<file path="config.mk">
export PLATFORM = asap7
export DESIGN_NAME = y_vector_writer
export DESIGN_NICKNAME = d
export VERILOG_FILES = /design/src/rtl/spmv_pkg.sv /design/src/rtl/std_fifo.sv /design/src/rtl/y_vector_writer.sv
export SDC_FILE = /design/constraint.sdc
export NUM_CORES = 2
export LEC_CHECK = 0
export ABC_AREA = 1
export BUFFER_PORTS_ARGS = -buffer_cell BUFx2_ASAP7_75t_R
export CORE_MARGIN = 2
export CORE_UTILIZATION = 65
export CORNER = WC
export DETAILED_ROUTE_END_ITERATION = 7
export PLACE_DENSITY = 0.86
export SLEW_MARGIN = 20
export SYNTH_ARGS = -nofsm -noshare
export SYNTH_HDL_FRONTEND = slang
export SYNTH_HIERARCHICAL = 1
export SYNTH_MINIMUM_KEEP_SIZE = 0
export SYNTH_SLANG_ARGS = --single-unit
</file>
<file path="constraint.sdc">
# times in ps, capacitances in fF
create_clock -name clk -period 2280 [get_ports clk]
set_clock_uncertainty 20 [all_clocks]
set_input_delay 114 -clock clk [delete_from_list [all_inputs] [get_ports clk]]
set_output_delay 114 -clock clk [all_outputs]
set_load 2 [all_outputs]
</file>
<file path="src/rtl/spmv_pkg.sv">
// Shared SpMV definitions: FloPoCo exception codes, IEEE constants and the
// FloPoCo-to-IEEE double conversion used by the y-vector write path.
package spmv_pkg;

    typedef enum logic [1:0] {
        EXC_ZERO   = 2'b00,
        EXC_NORMAL = 2'b01,
        EXC_INF    = 2'b10,
        EXC_NAN    = 2'b11
    } exc_t;

    typedef enum logic [1:0] {
        YW_IDLE   = 2'b00,
        YW_RUN    = 2'b01,
        YW_FINISH = 2'b10
    } yw_state_t;

    localparam logic [63:0] IEEE_QNAN = 64'h7FF8_0000_0000_0000;

    // Zero and infinity keep only the sign; every NaN collapses to the quiet NaN.
    function automatic logic [63:0] flopoco_to_ieee(input logic [65:0] v);
        logic [63:0] r;
        case (v[65:64])
            EXC_ZERO:   r = {v[63], 63'b0};
            EXC_NORMAL: r = v[63:0];
            EXC_INF:    r = {v[63], 11'h7FF, 52'b0};
            default:    r = IEEE_QNAN;
        endcase
        return r;
    endfunction

endpackage

</file>
<file path="src/rtl/std_fifo.sv">
// Show-ahead synchronous FIFO. A write while full is accepted only when a read
// frees a slot in the same cycle, so a full FIFO can stream at full rate.
module std_fifo #(
    parameter int WIDTH             = 66,
    parameter int DEPTH             = 32,
    parameter int ALMOST_FULL_COUNT = 16
) (
    input  logic             clk,
    input  logic             rst,
    input  logic             wr_en,
    input  logic [WIDTH-1:0] wr_data,
    input  logic             rd_en,
    output logic [WIDTH-1:0] rd_data,
    output logic             full,
    output logic             empty,
    output logic             almost_full
);
    localparam int AW = $clog2(DEPTH);
    localparam int CW = $clog2(DEPTH + 1);

    logic [WIDTH-1:0] mem_q [DEPTH];
    logic [AW-1:0]    wr_ptr_q, wr_ptr_d;
    logic [AW-1:0]    rd_ptr_q, rd_ptr_d;
    logic [CW-1:0]    count_q, count_d;
    logic             do_wr, do_rd;

    assign full        = (count_q == CW'(DEPTH));
    assign empty       = (count_q == '0);
    assign almost_full = (count_q >= CW'(ALMOST_FULL_COUNT));
    assign rd_data     = mem_q[rd_ptr_q];

    always_comb begin
        do_rd    = rd_en && !empty;
        do_wr    = wr_en && (!full || do_rd);
        wr_ptr_d = wr_ptr_q;
        rd_ptr_d = rd_ptr_q;
        count_d  = count_q;
        if (do_wr) wr_ptr_d = wr_ptr_q + AW'(1);
        if (do_rd) rd_ptr_d = rd_ptr_q + AW'(1);
        if (do_wr && !do_rd) count_d = count_q + CW'(1);
        else if (do_rd && !do_wr) count_d = count_q - CW'(1);
    end

    always_ff @(posedge clk) begin
        if (rst) begin
            wr_ptr_q <= '0;
            rd_ptr_q <= '0;
            count_q  <= '0;
        end else begin
            wr_ptr_q <= wr_ptr_d;
            rd_ptr_q <= rd_ptr_d;
            count_q  <= count_d;
        end
    end

    always_ff @(posedge clk) begin
        if (do_wr) mem_q[wr_ptr_q] <= wr_data;
    end

endmodule

</file>
<file path="src/rtl/y_vector_writer.sv">
// Drains intermediator y results through a FIFO, converts FloPoCo to IEEE
// double and issues sequential 64-bit write requests to the memory controller.
module y_vector_writer
    import spmv_pkg::*;
#(
    parameter int ADDR_WIDTH  = 48,
    parameter int FIFO_DEPTH  = 32,
    parameter int ALMOST_FULL = 16
) (
    input  logic                  clk,
    input  logic                  rst,
    input  logic                  start,
    input  logic [ADDR_WIDTH-1:0] base_addr,
    input  logic [31:0]           row_count,
    input  logic                  push_to_y,
    input  logic [65:0]           v_to_y,
    output logic                  stall_out,
    output logic                  mem_req,
    output logic [ADDR_WIDTH-1:0] mem_addr,
    output logic [63:0]           mem_data,
    input  logic                  mem_stall,
    output logic                  busy,
    output logic                  done,
    output logic                  err,
    output logic [1:0]            dbg_state
);
    // FIFO_DEPTH - ALMOST_FULL must cover the intermediator's in-flight results.
    yw_state_t             state_q, state_d;
    logic [ADDR_WIDTH-1:0] addr_q, addr_d;
    logic [31:0]           remaining_q, remaining_d;
    logic                  err_q, err_d;
    logic                  stall_q, stall_d;
    logic                  mem_req_q, mem_req_d;
    logic [ADDR_WIDTH-1:0] mem_addr_q, mem_addr_d;
    logic [63:0]           mem_data_q, mem_data_d;

    logic        fifo_full, fifo_empty, fifo_almost_full;
    logic [65:0] fifo_rdata;
    logic        pop, push_ok;

    assign pop     = (state_q == YW_RUN) && !fifo_empty && !mem_stall && (remaining_q != 32'd0);
    assign push_ok = push_to_y && (state_q == YW_RUN);

    std_fifo #(
        .WIDTH            (66),
        .DEPTH            (FIFO_DEPTH),
        .ALMOST_FULL_COUNT(ALMOST_FULL)
    ) u_fifo (
        .clk        (clk),
        .rst        (rst),
        .wr_en      (push_ok),
        .wr_data    (v_to_y),
        .rd_en      (pop),
        .rd_data    (fifo_rdata),
        .full       (fifo_full),
        .empty      (fifo_empty),
        .almost_full(fifo_almost_full)
    );

    // State register
    always_ff @(posedge clk) begin
        if (rst) state_q <= YW_IDLE;
        else     state_q <= state_d;
    end

    // Next-state logic
    always_comb begin
        state_d = state_q;
        case (state_q)
            YW_IDLE: begin
                if (start) state_d = (row_count == 32'd0) ? YW_FINISH : YW_RUN;
            end
            YW_RUN: begin
                if (remaining_q == 32'd0) state_d = YW_FINISH;
            end
            YW_FINISH: state_d = YW_IDLE;
            default:   state_d = YW_IDLE;
        endcase
    end

    // Output logic
    always_comb begin
        busy      = (state_q != YW_IDLE);
        done      = (state_q == YW_FINISH);
        dbg_state = state_q;
    end

    // Counters, error flag and the registered request stage
    always_comb begin
        addr_d      = addr_q;
        remaining_d = remaining_q;
        err_d       = err_q;
        if ((state_q == YW_IDLE) && start) begin
            addr_d      = base_addr;
            remaining_d = row_count;
            err_d       = 1'b0;
        end
        if (pop) begin
            addr_d      = addr_q + ADDR_WIDTH'(8);
            remaining_d = remaining_q - 32'd1;
        end
        // A full FIFO still takes a push when a pop frees a slot the same cycle.
        if (push_to_y && (state_q != YW_RUN)) err_d = 1'b1;
        if (push_ok && fifo_full && !pop)     err_d = 1'b1;
        if (start && (state_q != YW_IDLE))    err_d = 1'b1;

        stall_d    = fifo_almost_full;
        mem_req_d  = pop;
        mem_addr_d = pop ? addr_q : mem_addr_q;
        mem_data_d = pop ? flopoco_to_ieee(fifo_rdata) : mem_data_q;
    end

    always_ff @(posedge clk) begin
        if (rst) begin
            addr_q      <= '0;
            remaining_q <= '0;
            err_q       <= 1'b0;
            stall_q     <= 1'b0;
            mem_req_q   <= 1'b0;
            mem_addr_q  <= '0;
            mem_data_q  <= '0;
        end else begin
            addr_q      <= addr_d;
            remaining_q <= remaining_d;
            err_q       <= err_d;
            stall_q     <= stall_d;
            mem_req_q   <= mem_req_d;
            mem_addr_q  <= mem_addr_d;
            mem_data_q  <= mem_data_d;
        end
    end

    assign err       = err_q;
    assign stall_out = stall_q;
    assign mem_req   = mem_req_q;
    assign mem_addr  = mem_addr_q;
    assign mem_data  = mem_data_q;

endmodule
</file>
<file path="asap7_excerpts/config.mk">
# From asap7/config.mk (excerpt)
# The design's config.mk overrides what is set with ?=.
export DONT_USE_CELLS          = *x1p*_ASAP7* *xp*_ASAP7*
export DONT_USE_CELLS          += SDF* ICG*
export IO_PLACER_H             ?= M4
export IO_PLACER_V             ?= M5
export MIN_ROUTING_LAYER       ?= M2
export MIN_CLK_ROUTING_LAYER   ?= M4
export MAX_ROUTING_LAYER       ?= M7
</file>
<file path="asap7_excerpts/tech.lef">
# From asap7/lef/asap7_tech_1x_201209.lef (excerpt)
LAYER M2
  TYPE ROUTING ;
  DIRECTION HORIZONTAL ;
  WIDTH 0.018 ;
  PITCH 0.045 0.036 ;
END M2
LAYER M3
  TYPE ROUTING ;
  DIRECTION VERTICAL ;
  PITCH 0.036 ;
  WIDTH 0.018 ;
END M3
LAYER M4
  TYPE ROUTING ;
  DIRECTION HORIZONTAL ;
  PITCH 0.048 ;
  WIDTH 0.024 ;
END M4
LAYER M5
  TYPE ROUTING ;
  DIRECTION VERTICAL ;
  PITCH 0.048 ;
  WIDTH 0.024 ;
END M5
LAYER M6
  TYPE ROUTING ;
  DIRECTION HORIZONTAL ;
  PITCH 0.064 ;
  WIDTH 0.032 ;
END M6
LAYER M7
  TYPE ROUTING ;
  DIRECTION VERTICAL ;
  PITCH 0.064 ;
  WIDTH 0.032 ;
  TYPE ROUTING ;
  DIRECTION VERTICAL ;
END M7
# From asap7/lef/asap7sc7p5t_28_R_1x_220121a.lef (excerpt)
SITE asap7sc7p5t
  CLASS CORE ;
  SIZE 0.054 BY 0.270 ;
END asap7sc7p5t
</file>
<file path="asap7_excerpts/setRC.tcl">
# From asap7/setRC.tcl (excerpt)
# kohm/um and fF/um, for estimates until the routed wires are extracted.
set_layer_rc -layer M2 -resistance 4.62311E-02 -capacitance 1.84542E-01
set_layer_rc -layer M3 -resistance 3.63251E-02 -capacitance 1.53955E-01
set_layer_rc -layer M4 -resistance 2.03083E-02 -capacitance 1.89434E-01
set_layer_rc -layer M5 -resistance 1.93005E-02 -capacitance 1.71593E-01
set_layer_rc -layer M6 -resistance 1.18619E-02 -capacitance 1.76146E-01
set_layer_rc -layer M7 -resistance 1.25311E-02 -capacitance 1.47030E-01
set_wire_rc -signal -resistance 3.23151E-02 -capacitance 1.73323E-01
set_wire_rc -clock -resistance 5.13971E-02 -capacitance 1.44549E-01
</file>
<file path="asap7_excerpts/cells.lib">
/* Parts of the Liberty data used for synthesis and timing (excerpt, values as in the source). It
   holds, for a selection of cell families, the type with the most instances after synthesis. Some
   cells of the worst setup path after synthesis are included. Some of that path's arcs have their
   delay table, with only the index points near the path's slews and loads. Where several tables fit
   an arc's edges, the slowest sets its delay; tables that set no delay on this path are left out.
   Units and nominal conditions, the same in each file, are given once. Other cells, attributes and
   tables are omitted. */
/* asap7/lib/NLDM/asap7sc7p5t_AO_RVT_SS_nldm_211120.lib.gz */
library (asap7sc7p5t_AO_RVT_SS_nldm_211120) {
  delay_model : table_lookup;
  capacitive_load_unit (1,ff);
  leakage_power_unit : "1pW";
  time_unit : "1ps";
  voltage_unit : "1V";
  nom_temperature : 100;
  nom_voltage : 0.63;
  operating_conditions (PVT_0P63V_100C) {
    process : 1;
    temperature : 100;
    voltage : 0.63;
  }
  lu_table_template (delay_template_7x7_x1) {
    variable_1 : input_net_transition;
    variable_2 : total_output_net_capacitance;
  }
  cell (AO21x1_ASAP7_75t_R) {
    area : 0.08748;
    leakage_power () {
      value : 1595.57;
    }
    pin (Y) {
      direction : output;
      function : "(A1 * A2) + (B)";
      timing () {
        related_pin : "B";
        timing_sense : positive_unate;
        timing_type : combinational;
        when : "(!A1 * A2)";
        cell_fall (delay_template_7x7_x1) {
          index_1 ("20, 40, 80");
          index_2 ("0.72, 1.44, 2.88");
          values ( \
            "34.9007, 39.5338, 47.4676", \
            "39.6074, 44.2429, 52.202", \
            "46.4002, 51.3717, 59.6695" \
          );
        }
      }
    }
    pin (A1) {
      direction : input;
      capacitance : 0.514506;
    }
    pin (A2) {
      direction : input;
      capacitance : 0.528252;
    }
    pin (B) {
      direction : input;
      capacitance : 0.529141;
    }
  }
}
/* asap7/lib/NLDM/asap7sc7p5t_INVBUF_RVT_SS_nldm_220122.lib.gz */
library (asap7sc7p5t_INVBUF_RVT_SS_nldm_211120) {
  lu_table_template (delay_template_7x7_x1) {
    variable_1 : input_net_transition;
    variable_2 : total_output_net_capacitance;
  }
  cell (BUFx2_ASAP7_75t_R) {
    area : 0.0729;
    leakage_power () {
      value : 1885.9;
    }
    pin (Y) {
      direction : output;
      function : "A";
    }
    pin (A) {
      direction : input;
      capacitance : 0.5065;
    }
  }
  cell (BUFx4f_ASAP7_75t_R) {
    area : 0.11664;
    pin (Y) {
      direction : output;
      function : "A";
      timing () {
        related_pin : "A";
        timing_sense : positive_unate;
        timing_type : combinational;
        cell_rise (delay_template_7x7_x1) {
          index_1 ("10, 20, 40");
          index_2 ("5.76, 11.52, 23.04");
          values ( \
            "30.2299, 39.8975, 58.6257", \
            "34.0013, 43.5841, 62.3185", \
            "40.6857, 50.2583, 69.0199" \
          );
        }
      }
    }
    pin (A) {
      direction : input;
      capacitance : 0.948612;
    }
  }
  cell (INVx2_ASAP7_75t_R) {
    area : 0.05832;
    pin (Y) {
      direction : output;
      function : "!A";
      timing () {
        related_pin : "A";
        timing_sense : negative_unate;
        timing_type : combinational;
        cell_rise (delay_template_7x7_x1) {
          index_1 ("40, 80");
          index_2 ("2.88, 5.76");
          values ( \
            "26.0429, 36.1645", \
            "34.8508, 49.1032" \
          );
        }
      }
    }
    pin (A) {
      direction : input;
      capacitance : 1.10936;
    }
  }
}
/* asap7/lib/NLDM/asap7sc7p5t_OA_RVT_SS_nldm_211120.lib.gz */
library (asap7sc7p5t_OA_RVT_SS_nldm_211120) {
  cell (OA21x2_ASAP7_75t_R) {
    area : 0.10206;
    leakage_power () {
      value : 2495.68;
    }
    pin (Y) {
      direction : output;
      function : "(A1 * B) + (A2 * B)";
    }
    pin (A1) {
      direction : input;
      capacitance : 0.513005;
    }
    pin (A2) {
      direction : input;
      capacitance : 0.542924;
    }
    pin (B) {
      direction : input;
      capacitance : 0.531608;
    }
  }
}
/* asap7/lib/NLDM/asap7sc7p5t_SEQ_RVT_SS_nldm_220123.lib */
library (asap7sc7p5t_SEQ_RVT_SS_nldm_220123) {
  lu_table_template (delay_template_7x7) {
    variable_1 : input_net_transition;
    variable_2 : total_output_net_capacitance;
  }
  cell (DFFHQNx1_ASAP7_75t_R) {
    area : 0.2916;
    leakage_power () {
      value : 3148.24;
    }
    pin (QN) {
      direction : output;
      function : "IQN";
      timing () {
        related_pin : "CLK";
        timing_sense : non_unate;
        timing_type : rising_edge;
        cell_fall (delay_template_7x7) {
          index_1 ("5, 10");
          index_2 ("1.44, 2.88, 5.76");
          values ( \
            "77.2515, 90.3294, 109.369", \
            "79.0601, 92.1511, 111.196" \
          );
        }
      }
    }
    pin (CLK) {
      direction : input;
      capacitance : 0.446638;
    }
    pin (D) {
      direction : input;
      capacitance : 0.524726;
    }
    ff (IQN,IQNN) {
      clocked_on : "CLK";
      next_state : "!D";
    }
  }
}
/* asap7/lib/NLDM/asap7sc7p5t_SIMPLE_RVT_SS_nldm_211120.lib.gz */
library (asap7sc7p5t_SIMPLE_RVT_SS_nldm_211120) {
  lu_table_template (delay_template_7x7_x1) {
    variable_1 : input_net_transition;
    variable_2 : total_output_net_capacitance;
  }
  cell (NAND2x1_ASAP7_75t_R) {
    area : 0.08748;
    leakage_power () {
      value : 1019.9;
    }
    pin (Y) {
      direction : output;
      function : "(!A) + (!B)";
    }
    pin (A) {
      direction : input;
      capacitance : 0.924899;
    }
    pin (B) {
      direction : input;
      capacitance : 0.924444;
    }
  }
  cell (NAND2x2_ASAP7_75t_R) {
    area : 0.1458;
    pin (Y) {
      direction : output;
      function : "(!A) + (!B)";
      timing () {
        related_pin : "A";
        timing_sense : negative_unate;
        timing_type : combinational;
        cell_rise (delay_template_7x7_x1) {
          index_1 ("20, 40, 80");
          index_2 ("2.88, 5.76, 11.52");
          values ( \
            "24.9434, 34.3372, 53.0471", \
            "32.4294, 42.0363, 60.6491", \
            "43.7543, 56.1302, 75.4847" \
          );
        }
      }
    }
    pin (A) {
      direction : input;
      capacitance : 1.79122;
    }
    pin (B) {
      direction : input;
      capacitance : 1.91095;
    }
  }
}
</file>
Yosys cells after proc, flatten, opt, wreduce, memory -nomap -nowiden
Memories as Yosys holds them, arrays and structs flattened. A register that Yosys moved wholly into a read port is not among the register bits.
Index checks and enable logic that the tools add are counted.
{"block": "word_totals", "ff_bits": 213, "ram_bits": 2112, "in_bits": 151, "output_inout_bits": 119, "elab_cells": 77, "n_memories": 1}
{"block": "op_classes", "add_sub_neg": 6, "magnitude_cmp": 1, "n_eq_ne": 8, "muxes": 19, "n_reduce_logical": 31}
{"memory": "u_fifo.mem_q", "depth": 32, "word_bits": 66, "read_ports": 1, "rd_ports_with_merged_regs": 1, "wr": 1, "line_no": "std_fifo.sv:21", "text": "logic [WIDTH-1:0] mem_q [DEPTH];"}
{"operator": "$pmux 64 s3", "count": 1}
{"operator": "$mux 48", "count": 2}
{"operator": "$logic_not 32->1", "count": 2}
{"operator": "$mux 32", "count": 2}
{"operator": "$add 48x4->48 const B", "count": 1}
{"operator": "$reduce_bool 32->1", "count": 1}
{"operator": "$sub 32x1->32 const B", "count": 1}
{"operator": "$logic_and 1x1->1", "count": 13}
{"operator": "$mux 6", "count": 2}
{"operator": "$add 5x1->5 const B", "count": 2}
{"operator": "$mux 5", "count": 2}
{"operator": "$add 6x1->6 const B", "count": 1}
{"operator": "$eq 6x6->1 const B", "count": 1}
{"operator": "$ge 6x5->1 const B", "count": 1}
{"operator": "$logic_not 1->1", "count": 6}
{"operator": "$logic_not 6->1", "count": 1}
{"operator": "$mux 1", "count": 6}
{"operator": "$mux 2", "count": 3}
{"operator": "$reduce_bool 2->1", "count": 3}
{"operator": "$sub 6x1->6 const B", "count": 1}
{"operator": "$eq 2x1->1 const B", "count": 2}
{"operator": "$eq 2x2->1 const B", "count": 2}
{"operator": "$logic_not 2->1", "count": 2}
{"operator": "$ne 2x1->1 const B", "count": 2}
{"operator": "other kinds (5)", "count": 5}

Longest topological paths before layout
{"block": "logic_depth", "depth_word": 12, "mapped_depth": 21}

Modules after synthesis
The synthesis kept the hierarchy.
{"module": "std_fifo", "n_inst": 1, "cells_each": 10840, "area_per_inst_um2": 1407.874, "seq_area_each_um2": 621.983}
{"module": "y_vector_writer", "n_inst": 1, "cells_each": 1468, "area_per_inst_um2": 172.073, "seq_area_each_um2": 57.445}

Worst setup path after synthesis
No wires, ideal clock.
{"block": "synth_path", "path_kind": "register to register", "startpoint": "reg remaining_q[0]", "endpoint": "reg u_fifo.count_q[4]", "setup_time_ps": 30.0, "arrival_time_ps": 777.0, "required_time_ps": 2230.0, "slack_ps": 1453.0, "path_stages_with_launch": 20, "path_buffers": 4, "period_less_slack_ps": 827.0, "cell_sequence": "DFFHQNx1 > NAND2x2 > NOR2x2 > NAND2x2 > NOR2x2 > AOI21x1 > BUFx6f > BUFx6f > BUFx4f > INVx1 > AO21x1 > BUFx2 > INVx2 > NOR2x1 > INVx1 > FAx1 > NOR2x1 > AOI22x1 > XOR2x2 > AOI21x1"}
{"block": "synth_between", "elab_chain_len": 8, "word_cells_on_any_way": 11, "classes_between": "1 x mux; 10 x reduce/logical"}
{"item": "start: declaration", "line_no": "y_vector_writer.sv:30", "text": "logic [31:0] remaining_q, remaining_d;"}
{"item": "start signal: assignment", "line_no": "y_vector_writer.sv:124", "text": "remaining_q <= remaining_d;"}
{"item": "$reduce_bool 32->1 (*)", "line_no": "y_vector_writer.sv:41", "text": "assign pop = (state_q == YW_RUN) && !fifo_empty && !mem_stall && (remaining_q != 32'd0);"}
{"item": "$logic_and 1x1->1 (*)", "line_no": "y_vector_writer.sv:41"}
{"item": "via mem_req_d", "line_no": "y_vector_writer.sv:33", "text": "logic mem_req_q, mem_req_d;"}
{"item": "$logic_and 1x1->1 (*)", "line_no": "std_fifo.sv:33", "text": "do_rd = rd_en && !empty;"}
{"item": "$logic_or 1x1->1", "line_no": "std_fifo.sv:34", "text": "do_wr = wr_en && (!full || do_rd);"}
{"item": "$logic_and 1x1->1", "line_no": "std_fifo.sv:34"}
{"item": "$logic_not 1->1", "line_no": "std_fifo.sv:41", "text": "else if (do_rd && !do_wr) count_d = count_q - CW'(1);"}
{"item": "$logic_and 1x1->1", "line_no": "std_fifo.sv:41"}
{"item": "$reduce_bool 2->1 (no source line)"}
{"item": "end signal: assignment", "line_no": "std_fifo.sv:52", "text": "count_q <= count_d;"}
{"item": "end: declaration", "line_no": "std_fifo.sv:24", "text": "logic [CW-1:0] count_q, count_d;"}
The timed path passes the listed nets; every way through them passes the cells marked *.
A chain may end at the register's enable or synchronous reset.

The excerpt's cells in the synthesized netlist
{"lib_cell": "AO21x1", "count": 2918, "total_area_um2": 255.267}
{"lib_cell": "DFFHQNx1", "count": 2330, "total_area_um2": 679.428}
{"lib_cell": "OA21x2", "count": 2051, "total_area_um2": 209.325}
{"lib_cell": "NAND2x1", "count": 1987, "total_area_um2": 173.823}
{"lib_cell": "BUFx2", "count": 907, "total_area_um2": 66.120}
{"lib_cell": "BUFx4f", "count": 37, "total_area_um2": 4.316}
{"lib_cell": "NAND2x2", "count": 33, "total_area_um2": 4.811}
{"lib_cell": "INVx2", "count": 3, "total_area_um2": 0.175}
{"lib_cell": "types not in the excerpt (27)", "count": 2042, "total_area_um2": 186.682}
{"lib_cell": "all cells", "count": 12308, "total_area_um2": 1579.947}

Cell delays on the worst setup path before layout
No wires, ideal clock.
{"block": "synth_launch", "path_kind": "register to register", "launch_clk_at_ps": 0.0}
{"lib_cell": "DFFHQNx1", "pins": "CLK -> QN", "edge_in_out": "rise -> fall", "input_slew_ps": 0.0, "fanout": 4, "load_fF": 4.15, "arc_delay_ps": 96.9, "t_out_ps": 96.9}
{"lib_cell": "NAND2x2", "pins": "A -> Y", "edge_in_out": "fall -> rise", "input_slew_ps": 66.7, "fanout": 3, "load_fF": 3.42, "arc_delay_ps": 42.1, "t_out_ps": 139.0}
{"lib_cell": "NOR2x2", "pins": "A -> Y", "edge_in_out": "rise -> fall", "input_slew_ps": 47.6, "fanout": 6, "load_fF": 5.72, "arc_delay_ps": 38.2, "t_out_ps": 177.3}
{"lib_cell": "NAND2x2", "pins": "A -> Y", "edge_in_out": "fall -> rise", "input_slew_ps": 42.2, "fanout": 6, "load_fF": 6.20, "arc_delay_ps": 44.3, "t_out_ps": 221.5}
{"lib_cell": "NOR2x2", "pins": "A -> Y", "edge_in_out": "rise -> fall", "input_slew_ps": 58.5, "fanout": 4, "load_fF": 3.24, "arc_delay_ps": 34.2, "t_out_ps": 255.7}
{"lib_cell": "AOI21x1", "pins": "A1 -> Y", "edge_in_out": "fall -> rise", "input_slew_ps": 34.3, "fanout": 1, "load_fF": 1.12, "arc_delay_ps": 23.6, "t_out_ps": 279.3}
{"lib_cell": "BUFx6f", "pins": "A -> Y", "edge_in_out": "rise -> rise", "input_slew_ps": 30.0, "fanout": 8, "load_fF": 8.17, "arc_delay_ps": 36.0, "t_out_ps": 315.2}
{"lib_cell": "BUFx6f", "pins": "A -> Y", "edge_in_out": "rise -> rise", "input_slew_ps": 25.8, "fanout": 10, "load_fF": 6.85, "arc_delay_ps": 33.0, "t_out_ps": 348.2}
{"lib_cell": "BUFx4f", "pins": "A -> Y", "edge_in_out": "rise -> rise", "input_slew_ps": 22.6, "fanout": 11, "load_fF": 10.86, "arc_delay_ps": 43.4, "t_out_ps": 391.6}
{"lib_cell": "INVx1", "pins": "A -> Y", "edge_in_out": "rise -> fall", "input_slew_ps": 44.2, "fanout": 2, "load_fF": 1.56, "arc_delay_ps": 25.2, "t_out_ps": 416.8}
{"lib_cell": "AO21x1", "pins": "B -> Y", "edge_in_out": "fall -> fall", "input_slew_ps": 26.3, "fanout": 1, "load_fF": 0.51, "arc_delay_ps": 35.0, "t_out_ps": 451.8}
{"lib_cell": "BUFx2", "pins": "A -> Y", "edge_in_out": "fall -> fall", "input_slew_ps": 13.4, "fanout": 7, "load_fF": 7.22, "arc_delay_ps": 46.8, "t_out_ps": 498.6}
{"lib_cell": "INVx2", "pins": "A -> Y", "edge_in_out": "fall -> rise", "input_slew_ps": 42.5, "fanout": 6, "load_fF": 5.69, "arc_delay_ps": 36.7, "t_out_ps": 535.3}
{"lib_cell": "NOR2x1", "pins": "A -> Y", "edge_in_out": "rise -> fall", "input_slew_ps": 48.3, "fanout": 6, "load_fF": 3.86, "arc_delay_ps": 43.6, "t_out_ps": 578.9}
{"lib_cell": "INVx1", "pins": "A -> Y", "edge_in_out": "fall -> rise", "input_slew_ps": 73.7, "fanout": 2, "load_fF": 2.51, "arc_delay_ps": 44.5, "t_out_ps": 623.4}
{"lib_cell": "FAx1", "pins": "CI -> CON", "edge_in_out": "rise -> fall", "input_slew_ps": 54.0, "fanout": 2, "load_fF": 1.83, "arc_delay_ps": 46.2, "t_out_ps": 669.5}
{"lib_cell": "NOR2x1", "pins": "A -> Y", "edge_in_out": "fall -> rise", "input_slew_ps": 60.3, "fanout": 1, "load_fF": 0.90, "arc_delay_ps": 26.2, "t_out_ps": 695.7}
{"lib_cell": "AOI22x1", "pins": "B1 -> Y", "edge_in_out": "rise -> fall", "input_slew_ps": 27.8, "fanout": 1, "load_fF": 0.85, "arc_delay_ps": 19.0, "t_out_ps": 714.7}
{"lib_cell": "XOR2x2", "pins": "A -> Y", "edge_in_out": "fall -> fall", "input_slew_ps": 32.1, "fanout": 1, "load_fF": 0.88, "arc_delay_ps": 45.7, "t_out_ps": 760.4}
{"lib_cell": "AOI21x1", "pins": "A2 -> Y", "edge_in_out": "fall -> rise", "input_slew_ps": 16.1, "fanout": 1, "load_fF": 0.52, "arc_delay_ps": 16.5, "t_out_ps": 777.0}
{"block": "synth_path_end", "arrival_time_ps": 777.0, "required_time_ps": 2230.0, "slack_ps": 1453.0}

==> impl_metrics.yaml <==
outcome:
  status: "finished clean"
sta:
  hold_violations: 0
  tightest_slew_ps: 295.6
  fmax_mhz: 815.8
  maxSlewHeadroom: 0.07637
  period_share: 0.5376
  grt_setup_unrepaired: "false"
  final.setup.worst_slack_ps: 1054
  finalCriticalPeriod_ps: 1226
  setup_viol: 0
  tns_ps: 0
  final_max_slew_viol_count: 0
critical_path:
  crit_arrival_ps: 1319
  crit_type: "register to register"
  path_cells: "INVx4, BUFx5, BUFx5, BUFx5, BUFx5, OA21x2, OA21x2, AOI211x1, OAI22x1, AO21x1, INVx1, OR3x1, OAI21x1"
  cpMaxStageDelayCell: "DFFHQNx3"
  worstSetupEndpointType: "register"
  cpMostUsedCell: "BUFx5"
  cp_data_required_time_ps: 2374
  crit_path_start_kind: "register"
  critPathMaxStageDelay_ps: 157
  critical_path_peak_fanout: 77
synth:
  syn_nets: 12460
  synth_top_area_frac: 0.4300
  synthTopCellsByArea: "DFFHQNx1 (43%), AO21x1 (16%), OA21x2 (13%)"
  synthFlopType: "DFFHQNx1"
  ys_warn_count: 33
  synth_area_um2: 1580
  seq_area_frac_synth: 0.4300
  syn_avg_cell_area_um2: 0.1284
  synth.distinct_cells: 35
  synth_most_common_cell: "AO21x1"
  synthCells: 12308
  ys_ff_latch: 2330
  synth_area_leader_cell: "DFFHQNx1"
  synthArstFlopShare: 0
  ys_top_cells_by_count: "AO21x1 (2918), DFFHQNx1 (2330), OA21x2 (2051)"
floorplanning:
  initial_core_util: 0.6529
  die_area_um2: 2841
  fp.dieH_um: 53.30
  ios: 270
  rows: 182
  coreArea_um2: 2420
  die_w_um: 53.30
grt:
  grt_pass1_wl_um: 55560
  track_usage: 0.1507
  globalRouteOverflowTotal: 0
  grt_max_degree: 92
  first_global_vias: 97912
job:
  drv_cap: 0
power_and_ir_drop:
  powerDensity_nw_per_um2: 1342
  swShare: 0.2335
  p_leak_nw: 23840
  p_sw_uw: 509.6
  p_int_mw: 1.649
  combPwrFrac: 0.132
  ir_drop_mv: 1.054
  pwr-share-clk: 0.385
  p_seq_frac: 0.484
cells_and_area:
  utilization: 0.6723
  antennaDiodeCount: 0
  fin_area_um2: 1627
  n_fill_cell: 11110
  fin_nets: 11999
  syn2layout_area_growth_pct: 2.977
  fin_cells: 12406
  regArea_um2: 679.6
  multi_input_area_um2: 788.8
  drive_gt1_frac: 0.2608
placement:
  place_area_um2: 1539
  dp_slack_ps: 1110
  place_inst: 12016
  numPortBuffers: 269
  routabilityCongestion: 0.5750
  dp_hpwl_um: 21460
drt:
  routedWlPerCell_um: 3.004
  drt_iter0_markers: 2792
  wl_um: 37270
  final_antenna_net_count: 0
  via_per_inst: 8.862
  drt_pre_antenna_iters: 5
  vias: 109938
  route.detailed.drc: 0
clock_network:
  ctsResizeCount: 0
  cts_buffers: 120
  cts_tree: "done"
  clockBufferDepth: 3
  clkSinkCount: 2330
  clkSlewWorstSetupHoldPaths_ps: 22
  htree_levels: 3
  insertion_delay_ps: 152
  cts-root-buf: "BUFx16f"
min_path:
  min_path_type: "input pin to register"
==> cell usage in the layout (no fill, tap or decap), drive strengths merged <==
cell,count
CKINVDC,5
OA21,2051
AO21,2922
DFFHQN,2330
OA22,5
NAND2,2020
OR2,2
AOI21,250
NOR3,6
OR3,180
AOI22,36
NAND3,16
BUF,812
AO22,2
OAI22,11
INV,398
XOR2,34
AND4,5
FA,1
OR4,8
AND2,94
NOR2,533
AND3,68
AOI211,10
OA211,16
OAI21,118
AO32,8
XNOR2,9
==> final timing paths <==
path / depth (start not counted) / to / slack [ps] / startpoint
setup reg to reg: 13 / mem_data[44] / 1054 / register
hold / removal: 5 / addr_q[35] / 30 / base_addr[35]
setup / recovery: 13 / mem_data[44] / 1054 / register
hold reg to reg: 1 / mem_addr[18] / 58 / mem_addr[18]
==> final cells by class <==
| cell class | instances | area share |
|---|---|---|
| tap | 456 | 0.008173 |
| clock inverter | 28 | 0.002608 |
| sequential | 2330 | 0.4177 |
| inverter | 375 | 0.01029 |
| clock buffer | 197 | 0.03987 |
| multi-input combinational | 8405 | 0.4848 |
| timing repair buffer | 615 | 0.03654 |
==> repair_timing <==
| item | 4_1_cts | 5_1_grt |
|---|---|---|
| hold buffers | 123 | 0 |
| setup buffers | 0 | 0 |
| endpoints found under the hold margin | 82 | 0 |
| endpoints found under the setup margin | 0 | 0 |
==> state kept, by name, indices dropped and copies added, names as in the netlist, 2 cells and up, named ones only <==
name	count
mem_data	64
u_fifo/mem_q	2112
u_fifo/rd_ptr_q	5
mem_addr	48
dbg_state	2
addr_q	48
remaining_q	32
u_fifo/count_q	6
u_fifo/wr_ptr_q	5
==> stage by stage <==
step	hold slack, ps	total power [mW]
after detailed placement	58.41	1.366
after global routing	16.94	2.220
after global placement	57.53	1.362
after CTS	6.166	2.175
after floorplan	55.57	1.327
final	29.76	2.183
==> logic make-up after synthesis <==
group                      Yosys count  share of synthesized area
DFF                               2330                     0.4300
AOI/OAI and AO/OA                 5429                     0.3293
buffers and inverters             1573                    0.07072
adders and majority gates            1                  0.0001292
and+or+nand+nor                   2932                     0.1654
xor gates and xnor gates            43                   0.004365
==> critical path, delay by kind of cell (launching register included) <==
family	cells	cell delay, ps
buffers and inverters	6	655
AOI/OAI and AO/OA	6	208
DFF	1	157
and+or+nand+nor	1	46
==> power groups by stage <==
stage / clock network (mW) / logic, mW / registers [mW]
final: 0.839 / 0.288 / 1.06
after floorplan: 0 / 0.244 / 1.08
after CTS: 0.836 / 0.283 / 1.06
after global placement: 0 / 0.275 / 1.09
after global routing: 0.864 / 0.299 / 1.06
after detailed placement: 0 / 0.279 / 1.09
==> layer usage <==
| layer | GRT usage | up-vias | wire length (um) |
|---|---|---|---|
| M1 | - | 40349 | - |
| M2 | 0.3606 | 59836 | 12710 |
| M3 | 0.3101 | 9120 | 17940 |
| M4 | 0.04077 | 621 | 5883 |
| M5 | 0.02044 | 10 | 724 |
| M6 | 0 | 2 | 12 |
| M7 | 0.0001356 | - | 3 |
Note: power is estimated with default switching activity, not from simulation.
